### config.mk
export PLATFORM = ihp-sg13g2
export DESIGN_NAME = mem_arbiter_flat
export DESIGN_NICKNAME = d
export VERILOG_FILES = /design/src/rtl/mem_arbiter_if.sv /design/src/rtl/mem_arbiter.sv /design/src/flat_wrapper.sv
export SDC_FILE = /design/constraint.sdc
export NUM_CORES = 1
export LEC_CHECK = 0
export ABC_AREA = 1
export ABC_CLOCK_PERIOD_IN_PS = 1550
export BUFFER_PORTS_ARGS = -buffer_cell sg13g2_buf_2
export CORE_MARGIN = 22
export CORE_UTILIZATION = 42
export CTS_BUF_LIST = sg13g2_buf_8
export CTS_CLUSTER_SIZE = 8
export DETAILED_ROUTE_END_ITERATION = 12
export PLACE_DENSITY = 0.95
export SLEW_MARGIN = 15
export SYNTH_ARGS = -nofsm -noshare
export SYNTH_HDL_FRONTEND = slang
export SYNTH_SLANG_ARGS = --single-unit
### constraint.sdc
create_clock -name i_clk -period 1.55 [get_ports i_clk]
set_input_delay 0 -clock i_clk [delete_from_list [all_inputs] [get_ports i_clk]]
set_output_delay 0 -clock i_clk [all_outputs]
set_load 0.01 [all_outputs]
### src/rtl/mem_arbiter_if.sv
// mem_arbiter_if: bundle of the two cache-controller ports and the memory port
// seen by mem_arbiter.
//   master : cache controllers + memory (drive req/rd/wr/addr/wdata, mem_rdata)
//   slave  : arbiter (drives gnt, rdata/rvalid, mem command, err)
interface mem_arbiter_if;
  localparam int unsigned AW = 16;
  localparam int unsigned DW = 16;

  logic          req0, req1;
  logic          rd0, rd1, wr0, wr1;
  logic [AW-1:0] addr0, addr1;
  logic [DW-1:0] wdata0, wdata1;
  logic          gnt0, gnt1;
  logic [DW-1:0] rdata0, rdata1;
  logic          rvalid0, rvalid1;
  logic          mem_rd, mem_wr;
  logic [AW-1:0] mem_addr;
  logic [DW-1:0] mem_wdata, mem_rdata;
  logic          err;

  modport master (
    output req0, req1, rd0, rd1, wr0, wr1, addr0, addr1, wdata0, wdata1,
    output mem_rdata,
    input  gnt0, gnt1, rdata0, rdata1, rvalid0, rvalid1,
    input  mem_rd, mem_wr, mem_addr, mem_wdata, err
  );

  modport slave (
    input  req0, req1, rd0, rd1, wr0, wr1, addr0, addr1, wdata0, wdata1,
    input  mem_rdata,
    output gnt0, gnt1, rdata0, rdata1, rvalid0, rvalid1,
    output mem_rd, mem_wr, mem_addr, mem_wdata, err
  );
endinterface

### src/rtl/mem_arbiter.sv
// mem_arbiter: grants whole cache transactions on the shared four-bank memory
// to either the I-cache (port 0) or D-cache (port 1) controller, muxes the
// owner's command onto the memory port, and steers fixed-latency read returns
// back to the issuing port.
// Ports:
//   i_clk    system clock, rising edge
//   i_rst_n  asynchronous active-low reset
//   bus      mem_arbiter_if.slave (requests, grants, memory command, returns, err)
// Parameters: RD_LAT (memory read latency, 1..4), MAX_HOLD (ownership limit, 2..255)
// Build option: ARB_FIXED_PRIO_EN gives port 1 every tie; otherwise round-robin.
module mem_arbiter #(
  parameter int unsigned RD_LAT   = 2,
  parameter int unsigned MAX_HOLD = 16
) (
  input logic           i_clk,
  input logic           i_rst_n,
  mem_arbiter_if.slave  bus
);

  localparam int unsigned HW = 8;
  localparam int unsigned DW = 16;

  typedef enum logic [1:0] {IDLE, OWN0, OWN1, DRAIN} state_t;

  state_t              r_state, w_next;
  logic [HW-1:0]       r_hold;
  logic [RD_LAT-1:0]   r_pipe_vld;
  logic [RD_LAT-1:0]   r_pipe_port;

  logic                w_own0, w_own1;
  logic                w_rd_sel, w_wr_sel;
  logic [DW-1:0]       w_addr_sel, w_wdata_sel;
  logic                w_conflict, w_fwd_rd, w_fwd_wr;
  logic                w_hold_exp, w_pending, w_tie_win1;
  logic                w_rvalid0, w_rvalid1;

`ifdef ARB_FIXED_PRIO_EN
  assign w_tie_win1 = 1'b1;
`else
  logic r_last_owner;
  // Tie goes to whichever port did not own last.
  assign w_tie_win1 = ~r_last_owner;
`endif

  // State register
  always_ff @(posedge i_clk or negedge i_rst_n) begin
    if (!i_rst_n) r_state <= IDLE;
    else          r_state <= w_next;
  end

  // Next state and owner command mux
  always_comb begin
    w_next      = r_state;
    w_own0      = (r_state == OWN0);
    w_own1      = (r_state == OWN1);
    w_rd_sel    = 1'b0;
    w_wr_sel    = 1'b0;
    w_addr_sel  = '0;
    w_wdata_sel = '0;

    if (w_own0) begin
      w_rd_sel    = bus.rd0;
      w_wr_sel    = bus.wr0;
      w_addr_sel  = bus.addr0;
      w_wdata_sel = bus.wdata0;
    end else if (w_own1) begin
      w_rd_sel    = bus.rd1;
      w_wr_sel    = bus.wr1;
      w_addr_sel  = bus.addr1;
      w_wdata_sel = bus.wdata1;
    end

    // rd&wr together is illegal: drop both and flag it
    w_conflict = w_rd_sel & w_wr_sel;
    w_fwd_rd   = w_rd_sel & ~w_wr_sel;
    w_fwd_wr   = w_wr_sel & ~w_rd_sel;
    w_hold_exp = (w_own0 | w_own1) && (r_hold == HW'(MAX_HOLD - 1));
    // A read forwarded in the leaving cycle still needs draining
    w_pending  = (|r_pipe_vld) | w_fwd_rd;

    case (r_state)
      IDLE: begin
        if (bus.req0 && bus.req1) w_next = w_tie_win1 ? OWN1 : OWN0;
        else if (bus.req0)        w_next = OWN0;
        else if (bus.req1)        w_next = OWN1;
      end
      OWN0: if (!bus.req0 || w_hold_exp) w_next = w_pending ? DRAIN : IDLE;
      OWN1: if (!bus.req1 || w_hold_exp) w_next = w_pending ? DRAIN : IDLE;
      DRAIN: if (!(|r_pipe_vld)) w_next = IDLE;
      default: w_next = IDLE;
    endcase
  end

  // Hold counter: zero outside ownership and on entry, counts owned cycles
  always_ff @(posedge i_clk or negedge i_rst_n) begin
    if (!i_rst_n)                                    r_hold <= '0;
    else if ((w_own0 || w_own1) && w_next == r_state) r_hold <= HW'(r_hold + HW'(1));
    else                                             r_hold <= '0;
  end

`ifndef ARB_FIXED_PRIO_EN
  // Remember the most recently granted port
  always_ff @(posedge i_clk or negedge i_rst_n) begin
    if (!i_rst_n) r_last_owner <= 1'b1;
    else if (r_state == IDLE && w_next == OWN0) r_last_owner <= 1'b0;
    else if (r_state == IDLE && w_next == OWN1) r_last_owner <= 1'b1;
  end
`endif

  // Return pipeline of {valid, port}; reset discards in-flight reads
  always_ff @(posedge i_clk or negedge i_rst_n) begin
    if (!i_rst_n) begin
      r_pipe_vld  <= '0;
      r_pipe_port <= '0;
    end else begin
      r_pipe_vld[0]  <= w_fwd_rd;
      r_pipe_port[0] <= w_own1;
      for (int i = 1; i < int'(RD_LAT); i++) begin
        r_pipe_vld[i]  <= r_pipe_vld[i-1];
        r_pipe_port[i] <= r_pipe_port[i-1];
      end
    end
  end

  assign w_rvalid0 = r_pipe_vld[RD_LAT-1] & ~r_pipe_port[RD_LAT-1];
  assign w_rvalid1 = r_pipe_vld[RD_LAT-1] &  r_pipe_port[RD_LAT-1];

  assign bus.gnt0      = w_own0;
  assign bus.gnt1      = w_own1;
  assign bus.mem_rd    = w_fwd_rd;
  assign bus.mem_wr    = w_fwd_wr;
  assign bus.mem_addr  = (w_fwd_rd | w_fwd_wr) ? w_addr_sel : '0;
  assign bus.mem_wdata = w_fwd_wr ? w_wdata_sel : '0;
  assign bus.err       = w_conflict | w_hold_exp;
  assign bus.rvalid0   = w_rvalid0;
  assign bus.rvalid1   = w_rvalid1;
  assign bus.rdata0    = w_rvalid0 ? bus.mem_rdata : '0;
  assign bus.rdata1    = w_rvalid1 ? bus.mem_rdata : '0;

endmodule

### src/flat_wrapper.sv
// flat-port wrapper written by rule: the top's interface ports become plain ports
module mem_arbiter_flat 
#(
  parameter int unsigned RD_LAT   = 2,
  parameter int unsigned MAX_HOLD = 16
)
  (i_clk, i_rst_n, bus_req0, bus_req1, bus_rd0, bus_rd1, bus_wr0, bus_wr1, bus_addr0, bus_addr1, bus_wdata0, bus_wdata1, bus_mem_rdata, bus_gnt0, bus_gnt1, bus_rdata0, bus_rdata1, bus_rvalid0, bus_rvalid1, bus_mem_rd, bus_mem_wr, bus_mem_addr, bus_mem_wdata, bus_err);
  mem_arbiter_if bus_i ();
  input logic i_clk;
  input logic i_rst_n;
  input wire logic [$bits(bus_i.req0)-1:0] bus_req0;
  input wire logic [$bits(bus_i.req1)-1:0] bus_req1;
  input wire logic [$bits(bus_i.rd0)-1:0] bus_rd0;
  input wire logic [$bits(bus_i.rd1)-1:0] bus_rd1;
  input wire logic [$bits(bus_i.wr0)-1:0] bus_wr0;
  input wire logic [$bits(bus_i.wr1)-1:0] bus_wr1;
  input wire logic [$bits(bus_i.addr0)-1:0] bus_addr0;
  input wire logic [$bits(bus_i.addr1)-1:0] bus_addr1;
  input wire logic [$bits(bus_i.wdata0)-1:0] bus_wdata0;
  input wire logic [$bits(bus_i.wdata1)-1:0] bus_wdata1;
  input wire logic [$bits(bus_i.mem_rdata)-1:0] bus_mem_rdata;
  output wire logic [$bits(bus_i.gnt0)-1:0] bus_gnt0;
  output wire logic [$bits(bus_i.gnt1)-1:0] bus_gnt1;
  output wire logic [$bits(bus_i.rdata0)-1:0] bus_rdata0;
  output wire logic [$bits(bus_i.rdata1)-1:0] bus_rdata1;
  output wire logic [$bits(bus_i.rvalid0)-1:0] bus_rvalid0;
  output wire logic [$bits(bus_i.rvalid1)-1:0] bus_rvalid1;
  output wire logic [$bits(bus_i.mem_rd)-1:0] bus_mem_rd;
  output wire logic [$bits(bus_i.mem_wr)-1:0] bus_mem_wr;
  output wire logic [$bits(bus_i.mem_addr)-1:0] bus_mem_addr;
  output wire logic [$bits(bus_i.mem_wdata)-1:0] bus_mem_wdata;
  output wire logic [$bits(bus_i.err)-1:0] bus_err;
  assign bus_i.req0 = bus_req0;
  assign bus_i.req1 = bus_req1;
  assign bus_i.rd0 = bus_rd0;
  assign bus_i.rd1 = bus_rd1;
  assign bus_i.wr0 = bus_wr0;
  assign bus_i.wr1 = bus_wr1;
  assign bus_i.addr0 = bus_addr0;
  assign bus_i.addr1 = bus_addr1;
  assign bus_i.wdata0 = bus_wdata0;
  assign bus_i.wdata1 = bus_wdata1;
  assign bus_i.mem_rdata = bus_mem_rdata;
  assign bus_gnt0 = bus_i.gnt0;
  assign bus_gnt1 = bus_i.gnt1;
  assign bus_rdata0 = bus_i.rdata0;
  assign bus_rdata1 = bus_i.rdata1;
  assign bus_rvalid0 = bus_i.rvalid0;
  assign bus_rvalid1 = bus_i.rvalid1;
  assign bus_mem_rd = bus_i.mem_rd;
  assign bus_mem_wr = bus_i.mem_wr;
  assign bus_mem_addr = bus_i.mem_addr;
  assign bus_mem_wdata = bus_i.mem_wdata;
  assign bus_err = bus_i.err;
  mem_arbiter #(.RD_LAT(RD_LAT), .MAX_HOLD(MAX_HOLD)) u_core (.i_clk(i_clk), .i_rst_n(i_rst_n), .bus(bus_i));
endmodule
After elaboration in Yosys (flattened, before gate mapping)
Cells that the tools add are included.
- add/subtract/negate cells: 1
- eq/ne operators: 7
- multiplexer cells: 24
- bitwise gates (word level): 12
- reductions and logical operators: 13
- operator list (cell ; count):
    2-to-1 mux 16 bit ; 8
    2-to-1 mux 2 bit ; 8
    adder 8 x 1 -> 8 bit, second input constant ; 1
    == test 8 x 4 -> 1 bit, second input constant ; 1
    2-to-1 mux 8 bit ; 1
    one-hot mux 2 bit (4 select lines) ; 1
    == test 2 bit, second input constant ; 3
    2-to-1 mux 1 bit ; 6
    AND 1 bit ; 5
    logical AND 1 bit ; 5
    == test 2 x 1 -> 1 bit, second input constant ; 2
    bitwise OR 1 bit ; 4
    logical OR 1 bit ; 3
    inverter 1 bit ; 3
    == test 2 bit ; 1
    logical NOT 1 bit ; 2
    logical NOT 2 bit ; 1
    nonzero test 2 bit ; 1
    OR reduction 2 bit ; 1
- bits in registers: 15
- input port bits: 88
- output and inout bits: 71
- word-level logic and storage cells: 62

Depth between registers and ports, before layout
Gate-level depths: netlist (run 1).
- word-level depth: 13
- gate-level depth with buffers: 13
- gate-level depth less buffers: 12

Worst setup path before layout (run 1)
OpenSTA, ideal clock, no wires.
- path type: register to register
- start point: register u_core.r_state[0]
- end point: register u_core.r_hold[0]
- library setup time: 122 ps
- arrival time: 929 ps
- data required time: 1428 ps
- slack: 500 ps
- stages on the path, launching flop included: 14
- buffers on the path: 1
- period minus slack after synthesis: 1050 ps
- cells stage by stage: dfrbpq_1 -> inv_4 -> nor2_2 -> buf_8 -> nand2_2 -> nand2_2 -> nand2_2 -> nand2_2 -> inv_1 -> nand2_1 -> nand2_2 -> nor3_2 -> nor2b_2 -> nor2b_1
- cells in the longest elaborated chain, start to end: 12
- elaborated cells between the ends (all ways): 27
- classes of those cells: eq/ne (4); mux (13); bitwise (4); reduce/logical (6)
- ends and longest elaborated chain (what ; line ; RTL):
    from (decl) ; mem_arbiter.sv:25 ; state_t r_state, w_next;
    from (signal assigned) ; mem_arbiter.sv:48 ; else r_state <= w_next;
    == test 2 bit ; mem_arbiter.sv:55, mem_arbiter.sv:81 ;
    2-to-1 mux 1 bit ; mem_arbiter.sv:66 ; end else if (w_own1) begin
    2-to-1 mux 1 bit ; mem_arbiter.sv:61 ; if (w_own0) begin
    inverter 1 bit ; mem_arbiter.sv:75 ; w_fwd_rd = w_rd_sel & ~w_wr_sel;
    AND 1 bit ; mem_arbiter.sv:75 ;
    bitwise OR 1 bit ; mem_arbiter.sv:79 ; w_pending = (|r_pipe_vld) | w_fwd_rd;
    2-to-1 mux 2 bit ; mem_arbiter.sv:87, mem_arbiter.sv:88 ;
    2-to-1 mux 2 bit (on tied branches) ; mem_arbiter.sv:88, mem_arbiter.sv:87 ;
    one-hot mux 2 bit (4 select lines) ; mem_arbiter.sv:81 ; case (r_state)
    == test 2 bit ; mem_arbiter.sv:97 ; else if ((w_own0 || w_own1) && w_next == r_state) r_hold <= HW'(r_hold + HW'(1));
    logical AND 1 bit (*) ; mem_arbiter.sv:97 ;
    2-to-1 mux 8 bit (*) ; mem_arbiter.sv:97 ;
    to (signal assigned) ; mem_arbiter.sv:97 ;
    to (decl) ; mem_arbiter.sv:26 ; logic [HW-1:0] r_hold;
Every way passes the cells marked *; elsewhere a longest branch is shown, timed or not.
A chain may end at the register's enable or synchronous reset.

Worst setup path in the final report (run 1)
- start point: register u_core.r_state[1]
- end point: output port bus_mem_addr[9]
- cells in the longest elaborated chain, start to end: 7
- elaborated cells between the ends (all ways): 14
- classes of those cells: eq/ne (2); mux (7); bitwise (5)
- ends and longest elaborated chain (what ; line ; RTL):
    == test 2 bit ; mem_arbiter.sv:55 ; w_own1 = (r_state == OWN1);
    2-to-1 mux 1 bit ; mem_arbiter.sv:66 ;
    2-to-1 mux 1 bit ; mem_arbiter.sv:61 ;
    inverter 1 bit (on tied branches) ; mem_arbiter.sv:75, mem_arbiter.sv:76 ;
    AND 1 bit (on tied branches) ; mem_arbiter.sv:75, mem_arbiter.sv:76 ;
    bitwise OR 1 bit ; mem_arbiter.sv:132 ; assign bus.mem_addr = (w_fwd_rd | w_fwd_wr) ? w_addr_sel : '0;
    2-to-1 mux 16 bit (*) ; mem_arbiter.sv:132 ;
    to (decl) ; flat_wrapper.sv:30 ; output wire logic [$bits(bus_i.mem_addr)-1:0] bus_mem_addr;
Marked as above.

==> results of run 1 <==
## how the worst max path moves through the flow
stage	cells past startpoint	to	slack [ns]
after detailed placement	8	bus_mem_addr[9]	0.29
after CTS	8	bus_mem_addr[9]	0.14
after global placement	12	u_core.r_hold[1]	0.40
after floorplan	13	u_core.r_hold[0]	0.50
final	8	bus_mem_addr[9]	0.17
after global routing	8	bus_mem_addr[9]	0.05
## metrics by stage
step	std cells	cell area (µm²)
4_1_cts	391	4060
5_1_grt	391	4060
3_3_place_gp	385	3930
6_report	391	4060
3_5_place_dp	385	3930
2_1_floorplan	216	2440
## sequential cells by signal, summed over array words and instances, names as in the netlist
register             flops
u_core.r_hold            8
u_core.r_pipe_vld        2
u_core.r_state           2
u_core.r_pipe_port       2
u_core.r_last_owner      1
## power groups by stage
stage / sequential (µW) / combinational, µW / clock, µW
finish: 717 / 1320 / 346
global route: 729 / 1430 / 369
CTS: 717 / 1310 / 352
detailed placement: 723 / 1300 / 0
global placement: 717 / 1270 / 0
floorplan: 712 / 754 / 0
## area by class of cell
cell class / count / area (µm²) / share of cell area
clock buffer: 5 / 118 / 0.0291
sequential: 15 / 735 / 0.181
timing repair buffer: 180 / 1590 / 0.393
multi-input combinational: 159 / 1430 / 0.352
inverter: 31 / 176 / 0.0434
clock inverter: 1 / 5.44 / 0.00134
## routing by layer
layer   vias up  part of all wire
Metal1     1055                 -
Metal2      852              0.47
Metal3       65              0.50
Metal4        0             0.031
Metal5        -                 0
## worst max-delay path, cell delays in order (launching register included)
cell and delay, ns:
dfrbpq_1 0.25, nand2_1 0.11, inv_1 0.09, buf_1 0.16
buf_1 0.19, buf_2 0.16, a22oi_1 0.08, nor2_1 0.09
buf_2 0.11
## logic make-up after synthesis
logic type / count (synthesis) / share of synthesized area
buf+inv: 42 / 0.113
simple gates: 114 / 0.379
xor+xnor: 7 / 0.0417
flops: 15 / 0.301
compound gates: 38 / 0.165
## Yosys cell counts
cell type | instances | share of area
a22oi_1 | 32 | 0.14
o21ai_1 | 4 | 0.015
a21oi_1 | 2 | 0.0074
nor2_2 | 2 | 0.0089
dfrbpq_1 | 15 | 0.30
nand3_1 | 4 | 0.015
xor2_1 | 3 | 0.018
nor2_1 | 70 | 0.21
inv_4 | 1 | 0.0045
buf_8 | 1 | 0.0097
inv_2 | 1 | 0.0030
nand2_1 | 10 | 0.030
buf_1 | 8 | 0.024
nor3_1 | 4 | 0.015
nor2b_2 | 1 | 0.0052
nor2b_1 | 13 | 0.048
inv_1 | 29 | 0.065
nor3_2 | 2 | 0.013
xnor2_1 | 4 | 0.024
nand2_2 | 7 | 0.031
buf_2 | 2 | 0.0074
nand2b_1 | 1 | 0.0037
## repair_timing
item / 4_1_cts / 5_1_grt
gates resized for setup: 0 / 1
hold buffers: 0 / 0
setup endpoints to repair: 0 / 1
==> flow_metrics.tcl, run 1 <==
set metrics [dict create \
    cp-end-kind "output port" \
    arrival_ns 1.38 \
    synth_area_per_cell_um2 11.3 \
    drv_fanout 0 \
    status "complete, no violations" \
    critPathLaunchType "register" \
    num_antenna_cells 0 \
    utilization 0.745 \
    vias 1972 \
    maxCapViolations 0 \
    syn_nets 304 \
    grt_pass1_wl_um 14100 \
    clockBufferDepth 2 \
    layout_commonest_cell "buf_2" \
    synth_area_um2 2440 \
    num-fill-cells 278 \
    critPathRequiredTime_ns 1.55 \
    clkTransAtPathRegs_ns 0.03 \
    yosysUniqueCellTypes 22 \
    grt.overflow.total 0 \
    timing.final.crit_share 0.890 \
    power_uw 2380 \
    gp_congestion 0.650 \
    critPathKind "register to output port" \
    metal4_length_um 312 \
    rr_endpoint "u_core.r_hold[1]" \
    antenna_found_initial 0 \
    busiest_layer "Metal2" \
    metal2_usage 0.210 \
    drc 0 \
    p_leak_uw 0.116 \
    period_needed_ns 1.38 \
    grtUsageTotal 0.0915 \
    swShare 0.397 \
    final-hold-violation-count 0 \
    holdWs_ns 0.115 \
    die-area_um2 14400 \
    first_pass_iters 4 \
    tns_ns 0 \
    intPower_uw 1440 \
    power.switching_uw 945 \
    seqPwrFrac 0.301 \
    cellPowerDensity_nw_per_um2 587 \
    synth-seq-cells 15 \
    io_buffers 158 \
    clock.fmax_mhz 725 \
    cts-root-buf "buf_8" \
    synth_seq_area_share 0.301 \
    tightest_slew_ns 0.204 \
    area_growth_pct 66.4 \
    grt_max_degree 9 \
    finalNetCount 480 \
    via_per_inst 5.04 \
    use_metal4 0 \
    die_h_um 120 \
    cts_tree "done" \
    fp.dieW_um 120 \
    reg2reg_from "u_core.r_state[1]" \
    htree_num_levels 2 \
    hold_path_class "input port to asynchronous set/reset pin" \
    first_global_vias 1935 \
    initial_utilization 0.448 \
    place_ws_ns 0.287 \
    clock-sinks 15 \
    ir_worst_vdd_mv 7.37 \
    maxSlewViolCount 0 \
    tap_cells 0 \
    slew_headroom 0.919 \
    core-area_um2 5450 \
    cts_setup_buffers 0 \
    setup_ws_ns 0.170 \
    p_clk_frac 0.146 \
    finalSetupViolCount 0 \
    ios 159 \
    ant_nets 0 \
    layout_common_cells "159 x buf_2, 70 x nor2_1, 32 x a22oi_1" \
    startpoint "u_core.r_state[1]" \
    dp_hpwl_um 8940 \
    synthCells 216 \
    drive_gt1_frac 0.455 \
    yosys_warnings 1 \
    fin_worst_skew_ns 0.00344 \
    wl_per_cell_um 25.5 \
    cts_made_buffers 5 \
    grt_util_metal3 0.161 \
    rrSetupSlack_ns 0.34 \
    r2r_cells 12 \
    metal3_length_um 4950 \
    rows 19 \
    drt_iter0_drc 113 \
    p_comb_frac 0.553 \
    rsz0062_at_grt "false" \
    crit_path_max_fanout 8 \
    drt_wl_total_um 9960 \
    clk_latency_ns 0.14 \
    drt-metal2-wl_um 4700 \
]
(Power assumes the default switching activity.)
==> run 2: changes to the inputs <==
--- a/config.mk
+++ b/config.mk
@@ -6,14 +6,13 @@
 export NUM_CORES = 1
 export LEC_CHECK = 0
 export ABC_AREA = 1
-export ABC_CLOCK_PERIOD_IN_PS = 1550
 export BUFFER_PORTS_ARGS = -buffer_cell sg13g2_buf_2
 export CORE_MARGIN = 22
-export CORE_UTILIZATION = 42
+export CORE_UTILIZATION = 39
 export CTS_BUF_LIST = sg13g2_buf_8
 export CTS_CLUSTER_SIZE = 8
 export DETAILED_ROUTE_END_ITERATION = 12
-export PLACE_DENSITY = 0.95
+export PLACE_DENSITY = 0.92
 export SLEW_MARGIN = 15
 export SYNTH_ARGS = -nofsm -noshare
 export SYNTH_HDL_FRONTEND = slang
==> constraint.sdc (replaced) <==
create_clock -name i_clk -period 1.4 [get_ports i_clk]
set_input_delay 0 -clock i_clk [delete_from_list [all_inputs] [get_ports i_clk]]
set_output_delay 0 -clock i_clk [all_outputs]
set_load 0.01 [all_outputs]
==> flow_metrics.tcl, run 2 (synthesis gave the netlist of run 1 again) <==
set metrics [dict create \
    crit_path_max_fanout 8 \
    cellPowerDensity_nw_per_um2 649 \
    wl_per_cell_um 25.0 \
    status "complete, no violations" \
    io_buffers 158 \
    initial_utilization 0.410 \
    tightest_slew_ns 0.210 \
    htree_num_levels 2 \
    vias 1962 \
    slew_headroom 0.916 \
    crit_path_top_delay_cell "dfrbpq_1" \
    fp.dieW_um 123 \
    hold_path_class "input port to asynchronous set/reset pin" \
    drt_wl_total_um 9770 \
    cts_hold_buf 0 \
    cp-end-kind "output port" \
    fin_worst_skew_ns 0.00165 \
    drive_gt1_frac 0.464 \
    area_growth_pct 66.3 \
    path_common_cell "nor2_1" \
    tns_ns 0 \
    layout_common_cells "162 x buf_2, 70 x nor2_1, 32 x a22oi_1" \
    num_antenna_cells 0 \
    holdWs_ns 0.114 \
    ir_worst_vdd_mv 8.89 \
    clkTransAtPathRegs_ns 0.02 \
    p_clk_frac 0.145 \
    setup_ws_ns 0.123 \
    cts_tree "done" \
    ios 159 \
    grt.overflow.total 0 \
    clock.fmax_mhz 783 \
    r2r_cells 12 \
    p_leak_uw 0.146 \
    dp_hpwl_um 8620 \
    grtUsageTotal 0.0845 \
    tap_cells 0 \
    clock-sinks 15 \
    clockBufferDepth 2 \
    die_h_um 123 \
    p_comb_frac 0.553 \
    core-area_um2 5950 \
    largest_reg_flops 8 \
    place_ws_ns 0.179 \
    seqPwrFrac 0.303 \
    critPathKind "register to output port" \
    reg2reg_from "u_core.r_state[1]" \
    rsz0062_at_grt "false" \
    grt_pass1_wl_um 13900 \
    maxSlewViolCount 0 \
    critPathLaunchType "register" \
    max_stage_delay_ns 0.24 \
    drt_iter0_drc 103 \
    period_needed_ns 1.28 \
    final-hold-violation-count 0 \
    utilization 0.681 \
    drc 0 \
    finalSetupViolCount 0 \
    rows 20 \
    rr_endpoint "u_core.r_hold[1]" \
    max_flop_register "u_core.r_hold" \
    path_cells "inv_1, nand2_1, nor2b_1, nor2_1, nor2_1, nor2_2, buf_2, nor2_1, buf_2" \
    antenna_found_initial 0 \
    first_global_vias 1937 \
    die-area_um2 15100 \
    first_pass_iters 4 \
    critPathRequiredTime_ns 1.40 \
    drv_fanout 0 \
    intPower_uw 1600 \
    layout_commonest_cell "buf_2" \
    cts_made_buffers 5 \
    gp_congestion 0.635 \
    clk_latency_ns 0.14 \
    timing.final.crit_share 0.912 \
    arrival_ns 1.28 \
    via_per_inst 5.03 \
    finalNetCount 479 \
    power_uw 2630 \
    maxCapViolations 0 \
    grt_max_degree 9 \
    ant_nets 0 \
    cts-root-buf "buf_8" \
    rrSetupSlack_ns 0.19 \
    swShare 0.393 \
    power.switching_uw 1040 \
]
==> run 2: changes by cell type in the layout (fill, tap and decap cells not counted), sizes merged <==
| cell | before | now |
|---|---|---|
| buf | 185 | 184 |
==> run 2: routing by layer <==
metal	GRT usage	wire length [µm]	vias up	share of wire
Metal5	0	0	-	0
Metal3	0.151	4970	51	0.51
Metal4	0.00153	168	0	0.017
Metal1	-	-	1051	-
Metal2	0.189	4630	860	0.47
==> run 2: power groups by stage <==
stage,clock [µW],sequential [µW],combinational (µW)
3_3_place_gp,0,796,1380
4_1_cts,389,797,1420
2_1_floorplan,0,788,835
6_report,381,797,1460
5_1_grt,404,810,1590
3_5_place_dp,0,801,1410
==> run 2: timing repair <==
| item | in CTS | in global routing |
|---|---|---|
| setup endpoints to repair | 0 | 8 |
| resized for setup | 0 | 4 |
| setup buffers | 0 | 2 |
==> run 2: worst max-delay path: cells and delay by family, from the launching register on <==
kind | cells | cell delay [ns]
DFF | 1 | 0.24
buffers and inverters | 3 | 0.30
and+or+nand+nor | 6 | 0.58
==> run 2: how the worst max path moves through the flow <==
stage	startpoint	end	slack, ns
CTS	u_core.r_state[0]	bus_mem_addr[14]	0.05
global route	u_core.r_state[1]	bus_mem_addr[11]	0.009
detailed placement	u_core.r_state[0]	u_core.r_hold[1]	0.18
floorplan	u_core.r_state[0]	u_core.r_hold[0]	0.35
finish	u_core.r_state[1]	bus_mem_addr[14]	0.12
global placement	u_core.r_state[0]	u_core.r_hold[6]	0.23
==> run 2: final cells by class <==
class,instances,area (µm²)
fill,322,1900
clock buffer,5,118
sequential,15,735
timing repair buffer,179,1590
multi-input combinational,159,1430
inverter,31,176
clock inverter,1,5.44
==> run 2: through the flow <==
stage | area, µm² | cells
after floorplan | 2440 | 216
after global placement | 3910 | 382
after detailed placement | 3910 | 382
after CTS | 4030 | 388
after global routing | 4060 | 390
final | 4060 | 390
==> run 3: changes to the inputs <==
--- a/config.mk
+++ b/config.mk
@@ -8,11 +8,11 @@
 export ABC_AREA = 1
 export BUFFER_PORTS_ARGS = -buffer_cell sg13g2_buf_2
 export CORE_MARGIN = 22
-export CORE_UTILIZATION = 39
+export CORE_UTILIZATION = 35
 export CTS_BUF_LIST = sg13g2_buf_8
 export CTS_CLUSTER_SIZE = 8
 export DETAILED_ROUTE_END_ITERATION = 12
-export PLACE_DENSITY = 0.92
+export PLACE_DENSITY = 0.87
 export SLEW_MARGIN = 15
 export SYNTH_ARGS = -nofsm -noshare
 export SYNTH_HDL_FRONTEND = slang
==> constraint.sdc (replaced) <==
create_clock -name i_clk -period 1.09 [get_ports i_clk]
set_input_delay 0 -clock i_clk [delete_from_list [all_inputs] [get_ports i_clk]]
set_output_delay 0 -clock i_clk [all_outputs]
set_load 0.01 [all_outputs]
==> flow_metrics.tcl, run 3 (synthesis gave the netlist of run 1 again) <==
set metrics [dict create \
    status "finished, violations left" \
    failed_checks "setup timing" \
    cts_hold_buf 0 \
    cellPowerDensity_nw_per_um2 886 \
    p_leak_uw 0.168 \
    wl_per_cell_um 26.7 \
    fp.dieW_um 127 \
    clk_latency_ns 0.14 \
    max_flop_register "u_core.r_hold" \
    final-hold-violation-count 0 \
    clockBufferDepth 2 \
    htree_num_levels 2 \
    crit_path_max_fanout 8 \
    via_per_inst 5.08 \
    die_h_um 127 \
    area_growth_pct 86.0 \
    seq_area_um2 744 \
    rsz0062_at_grt "true" \
    arrival_ns 1.19 \
    layout_commonest_cell "buf_2" \
    drt_wl_total_um 11200 \
    grt.overflow.total 0 \
    hold_path_class "input port to asynchronous set/reset pin" \
    multi_input_area_um2 1530 \
    drc 0 \
    cp-end-kind "register" \
    place_ws_ns -0.0880 \
    critPathLaunchType "register" \
    maxCapViolations 0 \
    num-fill-cells 342 \
    largest_reg_flops 8 \
    finalNetCount 509 \
    drv_fanout 0 \
    fin_worst_skew_ns 0.00164 \
    ios 159 \
    initial_utilization 0.370 \
    antenna_found_initial 0 \
    grt_pass1_wl_um 15000 \
    dp_hpwl_um 8920 \
    first_global_vias 2044 \
    finalSetupViolCount 25 \
    tightest_slew_ns 0.185 \
    clock-sinks 15 \
    ant_nets 0 \
    cts_tree "done" \
    tns_ns -1.24 \
    tap_cells 0 \
    power_uw 4020 \
    vias 2132 \
    first_pass_iters 4 \
    maxSlewViolCount 0 \
    num_antenna_cells 0 \
    gp_congestion 0.653 \
    grt_max_degree 9 \
    cts_made_buffers 5 \
    slew_headroom 0.926 \
    io_buffers 158 \
    clock.fmax_mhz 846 \
    die-area_um2 16200 \
    critPathRequiredTime_ns 1.10 \
    rows 21 \
    cts-root-buf "buf_8" \
    layout_common_cells "165 x buf_2, 51 x nor2_1, 34 x buf_1" \
    setup_ws_ns -0.0925 \
    drive_gt1_frac 0.550 \
    ir_worst_vdd_mv 14.8 \
    core-area_um2 6590 \
    critPathKind "register to register" \
    period_needed_ns 1.18 \
    clkTransAtPathRegs_ns 0.02 \
    timing.final.crit_share 1.08 \
    drt_iter0_drc 178 \
    utilization 0.688 \
    grtUsageTotal 0.0866 \
]
==> run 3: cell count changes in the layout (fill, tap and decap cells not counted), sizes merged <==
cell and change:
buf +30
==> run 3: per-layer routing <==
metal	global-route usage	wire length (µm)	part of all wire
Metal3	0.161	5770	0.52
Metal5	0	0	0
Metal2	0.188	4920	0.44
Metal4	0	509	0.045
==> run 3: worst paths after layout <==
| path | cells after the start | slack [ns] | endpoint | start |
|---|---|---|---|---|
| worst max-delay path | 11 | -0.09 | u_core.r_hold[1] | u_core.r_state[0] |
| worst min-delay path | 1 | 0.06 | u_core.r_state[1] | i_rst_n |
| worst max register to register | 11 | -0.09 | u_core.r_hold[1] | u_core.r_state[0] |
| worst min register to register | 0 | 0.19 | u_core.r_pipe_port[1] | u_core.r_pipe_port[0] |
| max in group asynchronous | 2 | 0.78 | u_core.r_pipe_port[1] | i_rst_n |
| min in group i_clk | 4 | 0.16 | u_core.r_state[0] | bus_req1 |
==> run 3: layout make-up <==
cell class / count / area share
inverter: 31 / 0.0412
multi-input combinational: 159 / 0.337
sequential: 15 / 0.164
timing repair buffer: 209 / 0.430
clock buffer: 5 / 0.0260
clock inverter: 1 / 0.00120
==> run 3: power breakdown <==
| part | switching [µW] | internal [µW] |
|---|---|---|
| Combinational | 1350 | 1140 |
| Clock | 160 | 339 |
| Sequential | 70.8 | 961 |
==> run 3: critical path, stage by stage (launching register included) <==
cell	delay, ns
dfrbpq_2	0.22
inv_4	0.05
nand2_2	0.06
nor2b_2	0.07
nor2_2	0.06
nand2_2	0.05
nand2_2	0.06
nand2_2	0.05
nand3_1	0.13
nor3_2	0.12
nor2b_2	0.11
nor2b_1	0.08
==> run 3: timing repair <==
action / in CTS / in global routing
resized for setup: 22 / 43
endpoints found under the setup margin: 40 / 42
setup buffers: 12 / 10
pin swaps: 8 / 11
==> run 3: metrics by stage <==
stage               std cells  cell area (µm²)  hold WS (ns)
floorplan                 216             2440        0.0795
global placement          392             3990         0.186
detailed placement        392             3990         0.184
CTS                       410             4270        0.0602
global route              420             4540        0.0623
finish                    420             4540        0.0626
